<file path="config.mk">
export PLATFORM = ihp-sg13g2
export DESIGN_NAME = decode
export DESIGN_NICKNAME = d
export VERILOG_FILES = /design/src/rtl/riscv_pkg.sv /design/src/rtl/register_file.sv /design/src/rtl/decode.sv
export SDC_FILE = /design/constraint.sdc
export NUM_CORES = 2
export LEC_CHECK = 0
export BUFFER_PORTS_ARGS = -buffer_cell sg13g2_buf_2
export CAP_MARGIN = 0
export CORE_ASPECT_RATIO = 0.75
export CORE_MARGIN = 35
export CORE_UTILIZATION = 52
export CTS_CLUSTER_DIAMETER = 50
export DETAILED_ROUTE_END_ITERATION = 16
export PLACE_DENSITY = 0.71
export SLEW_MARGIN = 10
export SYNTH_ARGS = -nofsm -noshare
export SYNTH_HDL_FRONTEND = slang
export SYNTH_HIERARCHICAL = 1
export SYNTH_SLANG_ARGS = --single-unit
</file>
<file path="constraint.sdc">
create_clock -name clk -period 2.59 [get_ports clk]
set_clock_uncertainty 0.15 [all_clocks]
set_input_delay 0.259 -clock clk [delete_from_list [all_inputs] [get_ports clk]]
set_output_delay 0.259 -clock clk [all_outputs]
set_load 0.02 [all_outputs]
</file>
<file path="src/rtl/riscv_pkg.sv">
// Shared RV64I(+Zba) decode types: opcodes, ALU op codes, immediate formats, ID/EX payload.
// Also holds the immediate-extension helper used by the decode stage.
package riscv_pkg;

    localparam int XLEN   = 64;
    localparam int NREGS  = 32;
    localparam int REG_AW = 5;

    localparam logic [6:0] OPC_LUI     = 7'b0110111;
    localparam logic [6:0] OPC_AUIPC   = 7'b0010111;
    localparam logic [6:0] OPC_JAL     = 7'b1101111;
    localparam logic [6:0] OPC_JALR    = 7'b1100111;
    localparam logic [6:0] OPC_BRANCH  = 7'b1100011;
    localparam logic [6:0] OPC_LOAD    = 7'b0000011;
    localparam logic [6:0] OPC_STORE   = 7'b0100011;
    localparam logic [6:0] OPC_OP_IMM  = 7'b0010011;
    localparam logic [6:0] OPC_OP      = 7'b0110011;
    localparam logic [6:0] OPC_OP_IMM32 = 7'b0011011;
    localparam logic [6:0] OPC_OP32    = 7'b0111011;

    typedef enum logic [4:0] {
        ALU_ADD       = 5'd0,
        ALU_SUB       = 5'd1,
        ALU_SLL       = 5'd2,
        ALU_SLT       = 5'd3,
        ALU_SLTU      = 5'd4,
        ALU_XOR       = 5'd5,
        ALU_SRL       = 5'd6,
        ALU_SRA       = 5'd7,
        ALU_OR        = 5'd8,
        ALU_AND       = 5'd9,
        ALU_LUI       = 5'd10,
        ALU_SH1ADD    = 5'd11,
        ALU_SH2ADD    = 5'd12,
        ALU_SH3ADD    = 5'd13,
        ALU_ADD_UW    = 5'd14,
        ALU_SH1ADD_UW = 5'd15,
        ALU_SH2ADD_UW = 5'd16,
        ALU_SH3ADD_UW = 5'd17,
        ALU_SLLI_UW   = 5'd18
    } alu_op_e;

    typedef enum logic [2:0] {
        IMM_I = 3'd0,
        IMM_S = 3'd1,
        IMM_B = 3'd2,
        IMM_U = 3'd3,
        IMM_J = 3'd4
    } imm_src_e;

    typedef enum logic [1:0] {
        RES_ALU = 2'b00,
        RES_MEM = 2'b01,
        RES_PC4 = 2'b10
    } result_src_e;

    typedef struct packed {
        logic [XLEN-1:0]   rd1;
        logic [XLEN-1:0]   rd2;
        logic [XLEN-1:0]   imm;
        logic [XLEN-1:0]   pc;
        logic [REG_AW-1:0] rs1;
        logic [REG_AW-1:0] rs2;
        logic [REG_AW-1:0] rd;
        logic              reg_write;
        logic              mem_write;
        logic              branch;
        logic              jump;
        logic              jump_reg;
        logic              alu_src_a;
        logic              alu_src;
        logic              word;
        logic              illegal;
        result_src_e       result_src;
        alu_op_e           alu_ctrl;
        logic [2:0]        funct3;
    } id_ex_t;

    function automatic logic [XLEN-1:0] imm_ext(input logic [31:0] i, input imm_src_e src);
        case (src)
            IMM_S:   return {{52{i[31]}}, i[31:25], i[11:7]};
            IMM_B:   return {{51{i[31]}}, i[31], i[7], i[30:25], i[11:8], 1'b0};
            IMM_U:   return {{32{i[31]}}, i[31:12], 12'b0};
            IMM_J:   return {{43{i[31]}}, i[31], i[19:12], i[20], i[30:21], 1'b0};
            default: return {{52{i[31]}}, i[31:20]};
        endcase
    endfunction

endpackage

</file>
<file path="src/rtl/register_file.sv">
// Integer register file, 2 read / 1 write, x0 hardwired to zero, cleared on reset.
// Latency: reads combinational with write-first bypass; write lands on the rising edge.
// Backpressure: none; the write port is accepted every cycle.
module register_file
    import riscv_pkg::*;
(
    input  logic              clk,
    input  logic              rst,
    input  logic              we,
    input  logic [REG_AW-1:0] waddr,
    input  logic [XLEN-1:0]   wdata,
    input  logic [REG_AW-1:0] raddr1,
    input  logic [REG_AW-1:0] raddr2,
    output logic [XLEN-1:0]   rdata1,
    output logic [XLEN-1:0]   rdata2
);

    logic [XLEN-1:0] regs [NREGS];
    logic            wr_ok;

    assign wr_ok = we && (waddr != '0);

    always_ff @(posedge clk or negedge rst) begin
        if (!rst) begin
            for (int k = 0; k < NREGS; k++) begin
                regs[k] <= '0;
            end
        end else if (wr_ok) begin
            regs[waddr] <= wdata;
        end
    end

    // x0 is never written, so it reads back zero without a special case
    assign rdata1 = (wr_ok && waddr == raddr1) ? wdata : regs[raddr1];
    assign rdata2 = (wr_ok && waddr == raddr2) ? wdata : regs[raddr2];

endmodule

</file>
<file path="src/rtl/decode.sv">
// RV64I decode stage: control + immediates + register read, registered into ID/EX.
// Latency: 1 cycle D->E. Zba decoding enabled by defining RV_ZBA_EN.
// Backpressure: none; ID/EX loads every edge, Flush_E loads a zero bubble.
module decode
    import riscv_pkg::*;
(
    input  logic              clk,
    input  logic              rst,
    input  logic              Flush_E,
    input  logic [XLEN-1:0]   PC_D,
    input  logic [31:0]       Instr_D,
    input  logic              RegWrite_W,
    input  logic [REG_AW-1:0] Rd_W,
    input  logic [XLEN-1:0]   Result_W,
    output logic [REG_AW-1:0] Rs1_D,
    output logic [REG_AW-1:0] Rs2_D,
    output logic [XLEN-1:0]   RD1_E,
    output logic [XLEN-1:0]   RD2_E,
    output logic [XLEN-1:0]   ImmExt_E,
    output logic [XLEN-1:0]   PC_E,
    output logic [REG_AW-1:0] Rs1_E,
    output logic [REG_AW-1:0] Rs2_E,
    output logic [REG_AW-1:0] Rd_E,
    output logic              RegWrite_E,
    output logic              MemWrite_E,
    output logic              Branch_E,
    output logic              Jump_E,
    output logic              JumpReg_E,
    output logic              ALUSrcA_E,
    output logic              ALUSrc_E,
    output logic              Word_E,
    output logic              Illegal_E,
    output logic [1:0]        ResultSrc_E,
    output logic [4:0]        ALUControl_E,
    output logic [2:0]        Funct3_E
);

    logic [6:0]      opcode;
    logic [2:0]      f3;
    logic [6:0]      f7;
    logic [5:0]      f6;
    logic [XLEN-1:0] rd1;
    logic [XLEN-1:0] rd2;
    imm_src_e        imm_src;
    id_ex_t          id_ex_d;
    id_ex_t          id_ex_q;

    assign opcode = Instr_D[6:0];
    assign f3     = Instr_D[14:12];
    assign f7     = Instr_D[31:25];
    assign f6     = Instr_D[31:26];
    assign Rs1_D  = Instr_D[19:15];
    assign Rs2_D  = Instr_D[24:20];

    register_file u_regfile (
        .clk    (clk),
        .rst    (rst),
        .we     (RegWrite_W),
        .waddr  (Rd_W),
        .wdata  (Result_W),
        .raddr1 (Rs1_D),
        .raddr2 (Rs2_D),
        .rdata1 (rd1),
        .rdata2 (rd2)
    );

    always_comb begin
        id_ex_d        = '0;
        imm_src        = IMM_I;
        id_ex_d.pc     = PC_D;
        id_ex_d.rs1    = Rs1_D;
        id_ex_d.rs2    = Rs2_D;
        id_ex_d.rd     = Instr_D[11:7];
        id_ex_d.funct3 = f3;
        id_ex_d.rd1    = rd1;
        id_ex_d.rd2    = rd2;

        case (opcode)
            OPC_LUI: begin
                id_ex_d.reg_write = 1'b1;
                id_ex_d.alu_src   = 1'b1;
                id_ex_d.alu_ctrl  = ALU_LUI;
                imm_src           = IMM_U;
            end
            OPC_AUIPC: begin
                id_ex_d.reg_write = 1'b1;
                id_ex_d.alu_src_a = 1'b1;
                id_ex_d.alu_src   = 1'b1;
                imm_src           = IMM_U;
            end
            OPC_JAL: begin
                id_ex_d.reg_write  = 1'b1;
                id_ex_d.jump       = 1'b1;
                id_ex_d.result_src = RES_PC4;
                imm_src            = IMM_J;
            end
            OPC_JALR: begin
                id_ex_d.reg_write  = 1'b1;
                id_ex_d.jump       = 1'b1;
                id_ex_d.jump_reg   = 1'b1;
                id_ex_d.alu_src    = 1'b1;
                id_ex_d.result_src = RES_PC4;
                id_ex_d.illegal    = (f3 != 3'b000);
            end
            OPC_BRANCH: begin
                id_ex_d.branch   = 1'b1;
                id_ex_d.alu_ctrl = ALU_SUB;
                imm_src          = IMM_B;
                id_ex_d.illegal  = (f3 == 3'b010) || (f3 == 3'b011);
            end
            OPC_LOAD: begin
                id_ex_d.reg_write  = 1'b1;
                id_ex_d.alu_src    = 1'b1;
                id_ex_d.result_src = RES_MEM;
                id_ex_d.illegal    = (f3 == 3'b111);
            end
            OPC_STORE: begin
                id_ex_d.mem_write = 1'b1;
                id_ex_d.alu_src   = 1'b1;
                imm_src           = IMM_S;
                id_ex_d.illegal   = f3[2];
            end
            OPC_OP_IMM: begin
                id_ex_d.reg_write = 1'b1;
                id_ex_d.alu_src   = 1'b1;
                // RV64 shifts: instr[25] is shamt[5], so only [31:26] is funct
                case (f3)
                    3'b000: id_ex_d.alu_ctrl = ALU_ADD;
                    3'b010: id_ex_d.alu_ctrl = ALU_SLT;
                    3'b011: id_ex_d.alu_ctrl = ALU_SLTU;
                    3'b100: id_ex_d.alu_ctrl = ALU_XOR;
                    3'b110: id_ex_d.alu_ctrl = ALU_OR;
                    3'b111: id_ex_d.alu_ctrl = ALU_AND;
                    3'b001: begin
                        if (f6 == 6'b000000) id_ex_d.alu_ctrl = ALU_SLL;
                        else                 id_ex_d.illegal  = 1'b1;
                    end
                    default: begin
                        if (f6 == 6'b000000)      id_ex_d.alu_ctrl = ALU_SRL;
                        else if (f6 == 6'b010000) id_ex_d.alu_ctrl = ALU_SRA;
                        else                      id_ex_d.illegal  = 1'b1;
                    end
                endcase
            end
            OPC_OP: begin
                id_ex_d.reg_write = 1'b1;
                if (f7 == 7'b0000000) begin
                    case (f3)
                        3'b000:  id_ex_d.alu_ctrl = ALU_ADD;
                        3'b001:  id_ex_d.alu_ctrl = ALU_SLL;
                        3'b010:  id_ex_d.alu_ctrl = ALU_SLT;
                        3'b011:  id_ex_d.alu_ctrl = ALU_SLTU;
                        3'b100:  id_ex_d.alu_ctrl = ALU_XOR;
                        3'b101:  id_ex_d.alu_ctrl = ALU_SRL;
                        3'b110:  id_ex_d.alu_ctrl = ALU_OR;
                        default: id_ex_d.alu_ctrl = ALU_AND;
                    endcase
                end else if (f7 == 7'b0100000 && f3 == 3'b000) begin
                    id_ex_d.alu_ctrl = ALU_SUB;
                end else if (f7 == 7'b0100000 && f3 == 3'b101) begin
                    id_ex_d.alu_ctrl = ALU_SRA;
`ifdef RV_ZBA_EN
                end else if (f7 == 7'b0010000 && f3 == 3'b010) begin
                    id_ex_d.alu_ctrl = ALU_SH1ADD;
                end else if (f7 == 7'b0010000 && f3 == 3'b100) begin
                    id_ex_d.alu_ctrl = ALU_SH2ADD;
                end else if (f7 == 7'b0010000 && f3 == 3'b110) begin
                    id_ex_d.alu_ctrl = ALU_SH3ADD;
`endif
                end else begin
                    id_ex_d.illegal = 1'b1;
                end
            end
            OPC_OP_IMM32: begin
                id_ex_d.reg_write = 1'b1;
                id_ex_d.alu_src   = 1'b1;
                id_ex_d.word      = 1'b1;
                // *W shifts take a 5-bit shamt; a set instr[25] fails the f7 match
                if (f3 == 3'b000) begin
                    id_ex_d.alu_ctrl = ALU_ADD;
                end else if (f3 == 3'b001 && f7 == 7'b0000000) begin
                    id_ex_d.alu_ctrl = ALU_SLL;
                end else if (f3 == 3'b101 && f7 == 7'b0000000) begin
                    id_ex_d.alu_ctrl = ALU_SRL;
                end else if (f3 == 3'b101 && f7 == 7'b0100000) begin
                    id_ex_d.alu_ctrl = ALU_SRA;
`ifdef RV_ZBA_EN
                end else if (f3 == 3'b001 && f6 == 6'b000010) begin
                    id_ex_d.alu_ctrl = ALU_SLLI_UW;
                    id_ex_d.word     = 1'b0;
`endif
                end else begin
                    id_ex_d.illegal = 1'b1;
                end
            end
            OPC_OP32: begin
                id_ex_d.reg_write = 1'b1;
                id_ex_d.word      = 1'b1;
                if (f7 == 7'b0000000 && f3 == 3'b000) begin
                    id_ex_d.alu_ctrl = ALU_ADD;
                end else if (f7 == 7'b0000000 && f3 == 3'b001) begin
                    id_ex_d.alu_ctrl = ALU_SLL;
                end else if (f7 == 7'b0000000 && f3 == 3'b101) begin
                    id_ex_d.alu_ctrl = ALU_SRL;
                end else if (f7 == 7'b0100000 && f3 == 3'b000) begin
                    id_ex_d.alu_ctrl = ALU_SUB;
                end else if (f7 == 7'b0100000 && f3 == 3'b101) begin
                    id_ex_d.alu_ctrl = ALU_SRA;
`ifdef RV_ZBA_EN
                end else if (f7 == 7'b0000100 && f3 == 3'b000) begin
                    id_ex_d.alu_ctrl = ALU_ADD_UW;
                    id_ex_d.word     = 1'b0;
                end else if (f7 == 7'b0010000 && f3 == 3'b010) begin
                    id_ex_d.alu_ctrl = ALU_SH1ADD_UW;
                    id_ex_d.word     = 1'b0;
                end else if (f7 == 7'b0010000 && f3 == 3'b100) begin
                    id_ex_d.alu_ctrl = ALU_SH2ADD_UW;
                    id_ex_d.word     = 1'b0;
                end else if (f7 == 7'b0010000 && f3 == 3'b110) begin
                    id_ex_d.alu_ctrl = ALU_SH3ADD_UW;
                    id_ex_d.word     = 1'b0;
`endif
                end else begin
                    id_ex_d.illegal = 1'b1;
                end
            end
            default: id_ex_d.illegal = 1'b1;
        endcase

        // an illegal instruction must not change architectural state downstream
        if (id_ex_d.illegal) begin
            id_ex_d.reg_write = 1'b0;
            id_ex_d.mem_write = 1'b0;
            id_ex_d.branch    = 1'b0;
            id_ex_d.jump      = 1'b0;
            id_ex_d.jump_reg  = 1'b0;
        end

        id_ex_d.imm = imm_ext(Instr_D, imm_src);
    end

    always_ff @(posedge clk or negedge rst) begin
        if (!rst) begin
            id_ex_q <= '0;
        end else if (Flush_E) begin
            id_ex_q <= '0;
        end else begin
            id_ex_q <= id_ex_d;
        end
    end

    assign RD1_E        = id_ex_q.rd1;
    assign RD2_E        = id_ex_q.rd2;
    assign ImmExt_E     = id_ex_q.imm;
    assign PC_E         = id_ex_q.pc;
    assign Rs1_E        = id_ex_q.rs1;
    assign Rs2_E        = id_ex_q.rs2;
    assign Rd_E         = id_ex_q.rd;
    assign RegWrite_E   = id_ex_q.reg_write;
    assign MemWrite_E   = id_ex_q.mem_write;
    assign Branch_E     = id_ex_q.branch;
    assign Jump_E       = id_ex_q.jump;
    assign JumpReg_E    = id_ex_q.jump_reg;
    assign ALUSrcA_E    = id_ex_q.alu_src_a;
    assign ALUSrc_E     = id_ex_q.alu_src;
    assign Word_E       = id_ex_q.word;
    assign Illegal_E    = id_ex_q.illegal;
    assign ResultSrc_E  = id_ex_q.result_src;
    assign ALUControl_E = id_ex_q.alu_ctrl;
    assign Funct3_E     = id_ex_q.funct3;

endmodule

</file>
# Word level (Yosys, flattened, before mapping)
# Index checks and enable logic that the tools add are counted.
dict set report op_classes {
  n_lt_le_gt_ge 4
  n_eq_ne 26
  mux 53
  n_reduce_logical 22
  n_bitwise 3
}
# op n
set ops {}
lappend ops {{$bwmux W2048} 1}
lappend ops {{$bmux W64 S5} 2}
lappend ops {{$mux W64} 7}
lappend ops {{$demux W64 S5} 1}
lappend ops {{$mux W290} 1}
lappend ops {{$pmux W31 S4} 1}
lappend ops {{$pmux W4 S7} 2}
lappend ops {{$mux W5} 8}
lappend ops {{$eq A7 B6 Y1 const B} 5}
lappend ops {{$pmux W5 S6} 1}
lappend ops {{$eq A7 B5 Y1 const B} 3}
lappend ops {{$eq A7 B7 Y1 const B} 3}
lappend ops {{$mux W1} 20}
lappend ops {{$ge A6 B6 Y1 const B} 3}
lappend ops {{$not A5 Y6} 3}
lappend ops {{$eq A3 B3 Y1 const B} 5}
lappend ops {{$eq A3 B2 Y1 const B} 4}
lappend ops {{$mux W3} 4}
lappend ops {{$pmux W3 S4} 1}
lappend ops {{$eq A5 B5 Y1} 2}
lappend ops {{$logic_and A1 B1 Y1} 9}
lappend ops {{$pmux W1 S9} 1}
lappend ops {{$reduce_or A9 Y1} 1}
lappend ops {{$eq A7 B2 Y1 const B} 1}
lappend ops {{other kinds (16)} 19}
dict set report word_totals {
  elab_cells 159
  output_inout_bits 300
  regBits 2338
  input_bits 169
}

# Longest topological paths before layout
dict set report logic_depth {
  depth_word 10
  mapped_depth 13
  ltp_nobuf 7
}

# Cells and area by module
# The synthesis kept the hierarchy.
# mod seq_area_each_um2 area_per_inst_um2 n_inst cells_each
set by_module_without_submodules {}
lappend by_module_without_submodules {register_file 97193.8 204367.6 1 8383}
lappend by_module_without_submodules {decode 12590.1 16859.2 1 721}

# Worst setup path after synthesis
# Ideal clock, no wire load.
dict set report synth_path {
  kind {input-to-reg}
  start {in Rd_W[3]}
  end {reg id_ex_q, in the netlist RD2_E[20]}
  setup_slack_ns 0.973
  arrival_ns 1.343
  setup_time_ns 0.124
  cell_stages 13
  cell_sequence {buf_16 or3_1 buf_8 or3_1 buf_4 and4_2 buf_8 nor2_2 buf_8 buf_16 a22oi_1 o21ai_1 nor2b_1}
}
dict set report synth_between {
  elab_chain_len 5
}
# item line
set synth_lines {}
lappend synth_lines {{from (decl)} decode.sv:13} ;# input logic [REG_AW-1:0] Rd_W,
lappend synth_lines {{$reduce_bool A5 Y1} register_file.sv:21} ;# assign wr_ok = we && (waddr != '0);
lappend synth_lines {{$logic_and A1 B1 Y1} register_file.sv:21}
lappend synth_lines {{$logic_and A1 B1 Y1 (*)} register_file.sv:35} ;# assign rdata2 = (wr_ok && waddr == raddr2) ? wdata : regs[raddr2];
lappend synth_lines {{$mux W64 (*)} register_file.sv:35}
lappend synth_lines {{net rd2[20]} decode.sv:43} ;# logic [XLEN-1:0] rd2;
lappend synth_lines {{$mux W290 (*)} decode.sv:245} ;# end else if (Flush_E) begin
lappend synth_lines {{to (signal assigned)} decode.sv:248} ;# id_ex_q <= id_ex_d;
lappend synth_lines {{to (decl)} decode.sv:46} ;# id_ex_t id_ex_q;
# The timed path passes the listed nets; every way through them passes the cells marked *.
# A chain may end at the register's enable or synchronous reset.

# Final worst setup path
dict set report layout_path {
  start {in Instr_D[15]}
  end {reg id_ex_q, in the netlist RD1_E[51]}
}
dict set report layout_between {
  elab_chain_len 6
}
# item line
set layout_lines {}
lappend layout_lines {{from (decl)} decode.sv:11} ;# input logic [31:0] Instr_D,
lappend layout_lines {{$not A5 Y6 (implied by the code)} register_file.sv:34} ;# assign rdata1 = (wr_ok && waddr == raddr1) ? wdata : regs[raddr1];
lappend layout_lines {{$bmux W64 S5} register_file.sv:34}
lappend layout_lines {{$mux W64 (implied by the code) (2 in series)} register_file.sv:34}
lappend layout_lines {{$mux W64 (*)} register_file.sv:34}
lappend layout_lines {{net rd1[51]} decode.sv:42} ;# logic [XLEN-1:0] rd1;
lappend layout_lines {{$mux W290 (*)} decode.sv:245}
# The timed path passes the listed nets; every way through them passes the cells marked *. The select of a mux whose other input is x is not followed.

==> out/metrics.yaml <==
run_status:
  status: "finished, final reports clean"
sta:
  setup_viol: 0
  timing.slew.headroom: 0.7497
  rsz0062_at_grt: "false"
  min_period_ns: 2.531
  finalHoldViolCount: 0
  tightestPinTransition_ns: 0.6275
  maxSlewViolCount: 0
  period_share: 0.9774
  fanout_violations: 0
  fmax_mhz: 395.0
synthesis:
  yosysTopAreaCellShare: 0.4963
  syn_area_per_cell_um2: 24.30
  synth_area_leaders: "dfrbpq_1 50%, mux2_1 19%, mux4_1 12%"
  synth_cells: 9104
  yosysWarnings: 4
  yosysTopAreaCell: "dfrbpq_1"
  ys_seq_area_frac: 0.4963
  synth_fp_nets: 9273
  synth-main-ff-cell: "dfrbpq_1"
  syn_area_um2: 221200
  yosysUniqueCellTypes: 42
  synth-seq-cells: 2241
worst_hold_path:
  hp-start: "u_regfile/regs[1826]"
  hp-class: "reg2reg"
route:
  drcViolationCount: 0
  dr.pass1.iters: 5
  routed_wl_um: 632900
  wl_metal2_um: 284100
  vias_per_cell: 8.020
  metal3_length_um: 308800
  vias: 91022
  antenna_left: 0
  wire_per_inst_um: 55.76
  metal4WireLength_um: 36360
  dr.first_iter.drc_count: 7385
setup_path:
  worst_ep_required_time_ns: 2.77
  critPathMaxFanout: 7
  critPathMostFrequentCell: "buf_2"
  critical_path.slowest_cell: "nand3_1"
  cp-startpoint: "Instr_D[15]"
  cp_cell_sequence: "dlygate4sd3_1, buf_2, buf_8, xnor2_1, and4_1, nand3_1, buf_2, buf_2, o21ai_1, nor2b_2, buf_4"
  crit_family: "buffers and inverters"
  startpoint_type: "input pin"
  critPathMaxStageDelay_ns: 0.42
  arrival_ns: 2.71
  end_kind: "flop"
  cp_num_buf_inv: 6
  worst-setup-path-type: "in2reg"
  r2r_start: "u_regfile/regs[226]"
grt:
  grt_pass1_wl_um: 869900
  grt_max_degree: 9
  gr-total-overflow: 0
  antenna_found_initial: 20
  grtUsageTotal: 0.1477
  grt_pass1_vias: 91412
clock_tree:
  root_buffer: "buf_16"
  htreeDepth: 6
  cts-buffers-inserted: 402
  clock-sinks: 2241
  cts.clk_slew.worst_paths_ns: 0.02
  cts_tree: "built"
  clk_path_buf_depth: 4
  insertion_delay_ns: 0.45
floorplanning:
  num_io_pins: 469
  num_rows: 148
  start_util: 0.5251
  nWellTaps: 0
  core_um2: 421300
  fp.dieH_um: 634.9
  dieArea_um2: 522600
  die_w_um: 823.2
final_layout:
  fin_nets: 11317
  drive_gt1_frac: 0.1518
  finish.instance_area_um2: 254200
  area_growth_pct: 14.90
pwr:
  p_leak_uw: 12.72
  powerDensity_nw_per_um2: 440.9
  total_power_uw: 112100
  ir_drop_uv: 6502
placement:
  dp_hpwl_um: 483500
  place_area_um2: 228100
  place.gp.congestion: 0.5550
  port_buffers: 467
job:
  maxCapViolCount: 0
[placed cells by master (no fill, tap or decap), drive strengths merged, types with 13 or more instances in the layout]
master | synthesis | routed
a21oi | 206 | 206
a221oi | 229 | 229
a22oi | 175 | 175
and2 | 51 | 51
buf | 1099 | 3065
dfrbpq | 2241 | 2241
dlygate4sd3 | 0 | 184
inv | 59 | 152
mux2 | 2348 | 2348
mux4 | 710 | 710
nand2 | 210 | 210
nand2b | 314 | 314
nand3 | 123 | 123
nand3b | 16 | 16
nand4 | 37 | 37
nor2 | 316 | 316
nor2b | 286 | 286
nor3 | 154 | 154
nor4 | 41 | 41
o21ai | 394 | 394
or2 | 48 | 48
or3 | 13 | 13
[cell type report]
cell class	count	area [um^2]
repair buffers	2739	26150
clock inverters	93	649.6
tie cells	1	7.258
flip-flops and latches	2241	109800
inverters	59	330.2
diodes	2	10.89
clock buffers	510	22420
multi-input cells	5704	94840
fillers	19206	167100
[flip-flops by register name, summed over array words and instances (netlist names), 2 cells and up]
name / flops
ImmExt_E: 32
Rd_E: 5
ResultSrc_E: 2
ALUControl_E: 4
Rs1_E: 5
RD2_E: 64
Funct3_E: 3
PC_E: 64
Rs2_E: 5
u_regfile/regs: 1984
RD1_E: 64
[Yosys cell counts (12+ instances only)]
cell	number
mux2_1	2348
dfrbpq_1	2241
mux4_1	710
o21ai_1	394
buf_8	359
buf_1	346
nand2b_1	312
nor2_1	289
nor2b_1	281
buf_4	236
a221oi_1	229
nand2_1	207
a21oi_1	206
a22oi_1	175
nor3_1	152
buf_2	146
nand3_1	123
inv_1	56
and2_1	51
or2_1	48
nor4_1	40
nand4_1	37
nor2_2	27
nand3b_1	16
or3_1	13
buf_16	12
[per-stage QoR]
step,hold WS [ns],worst slack (ns),setup TNS (ns),cells,util
floorplan,0.1217,0.9729,0,9104,-
global placement,0.1334,-0.2687,-0.4252,10559,0.5414
detailed placement,0.1377,-0.2881,-0.5265,10560,0.5414
CTS,0.001341,0.04650,0,11334,0.6028
global route,0.0009053,0.1608,0,11347,0.6033
finish,0.1465,0.05855,0,11349,0.6033
[cells by family after synthesis]
group,after synthesis,share of synthesized area
flops,2241,0.4963
compound gates,1011,0.04861
xor+xnor,11,0.0007217
mux,3058,0.3149
other cells,1,0.00003281
simple gates,1624,0.06447
buf+inv,1158,0.07505
[worst register-to-register path: stages (launching register included)]
cell and delay (ns):
dfrbpq_1 0.19, nand2b_1 0.08, o21ai_1 0.13, a221oi_1 0.35
nor3_1 0.11, or3_1 0.18, a22oi_1 0.11, buf_2 0.16
nor2b_1 0.25
[final timing paths]
kind / slack (ns) / to / cells after the start
min: 0.15 / u_regfile/regs[1826] / 2
min reg2reg: 0.15 / u_regfile/regs[1826] / 2
min in group asynchronous: 0.41 / u_regfile/regs[957] / 2
max: 0.06 / RD1_E[51] / 11
max reg2reg: 0.71 / RD1_E[34] / 8
max in group asynchronous: 1.02 / u_regfile/regs[1701] / 6
[report_power, final]
group / total [uW] / internal, uW / switching [uW]
Combinational: 13300 / 7530 / 5730
Sequential: 58400 / 54900 / 3460
Clock: 40400 / 27800 / 12600
[repair_timing]
action / in CTS / in global routing
endpoints found under the hold margin: 980 / 13
resized for setup: 0 / 1
setup buffers: 0 / 0
endpoints found under the setup margin: 0 / 1
hold buffers: 171 / 13
[layer usage]
metal	vias up	part of all wire	GRT usage
Metal1	40475	-	-
Metal2	45830	0.45	0.3202
Metal3	4489	0.49	0.2635
Metal4	228	0.057	0.01009
Metal5	-	0.0057	0.001641
(Power assumes the default switching activity.)
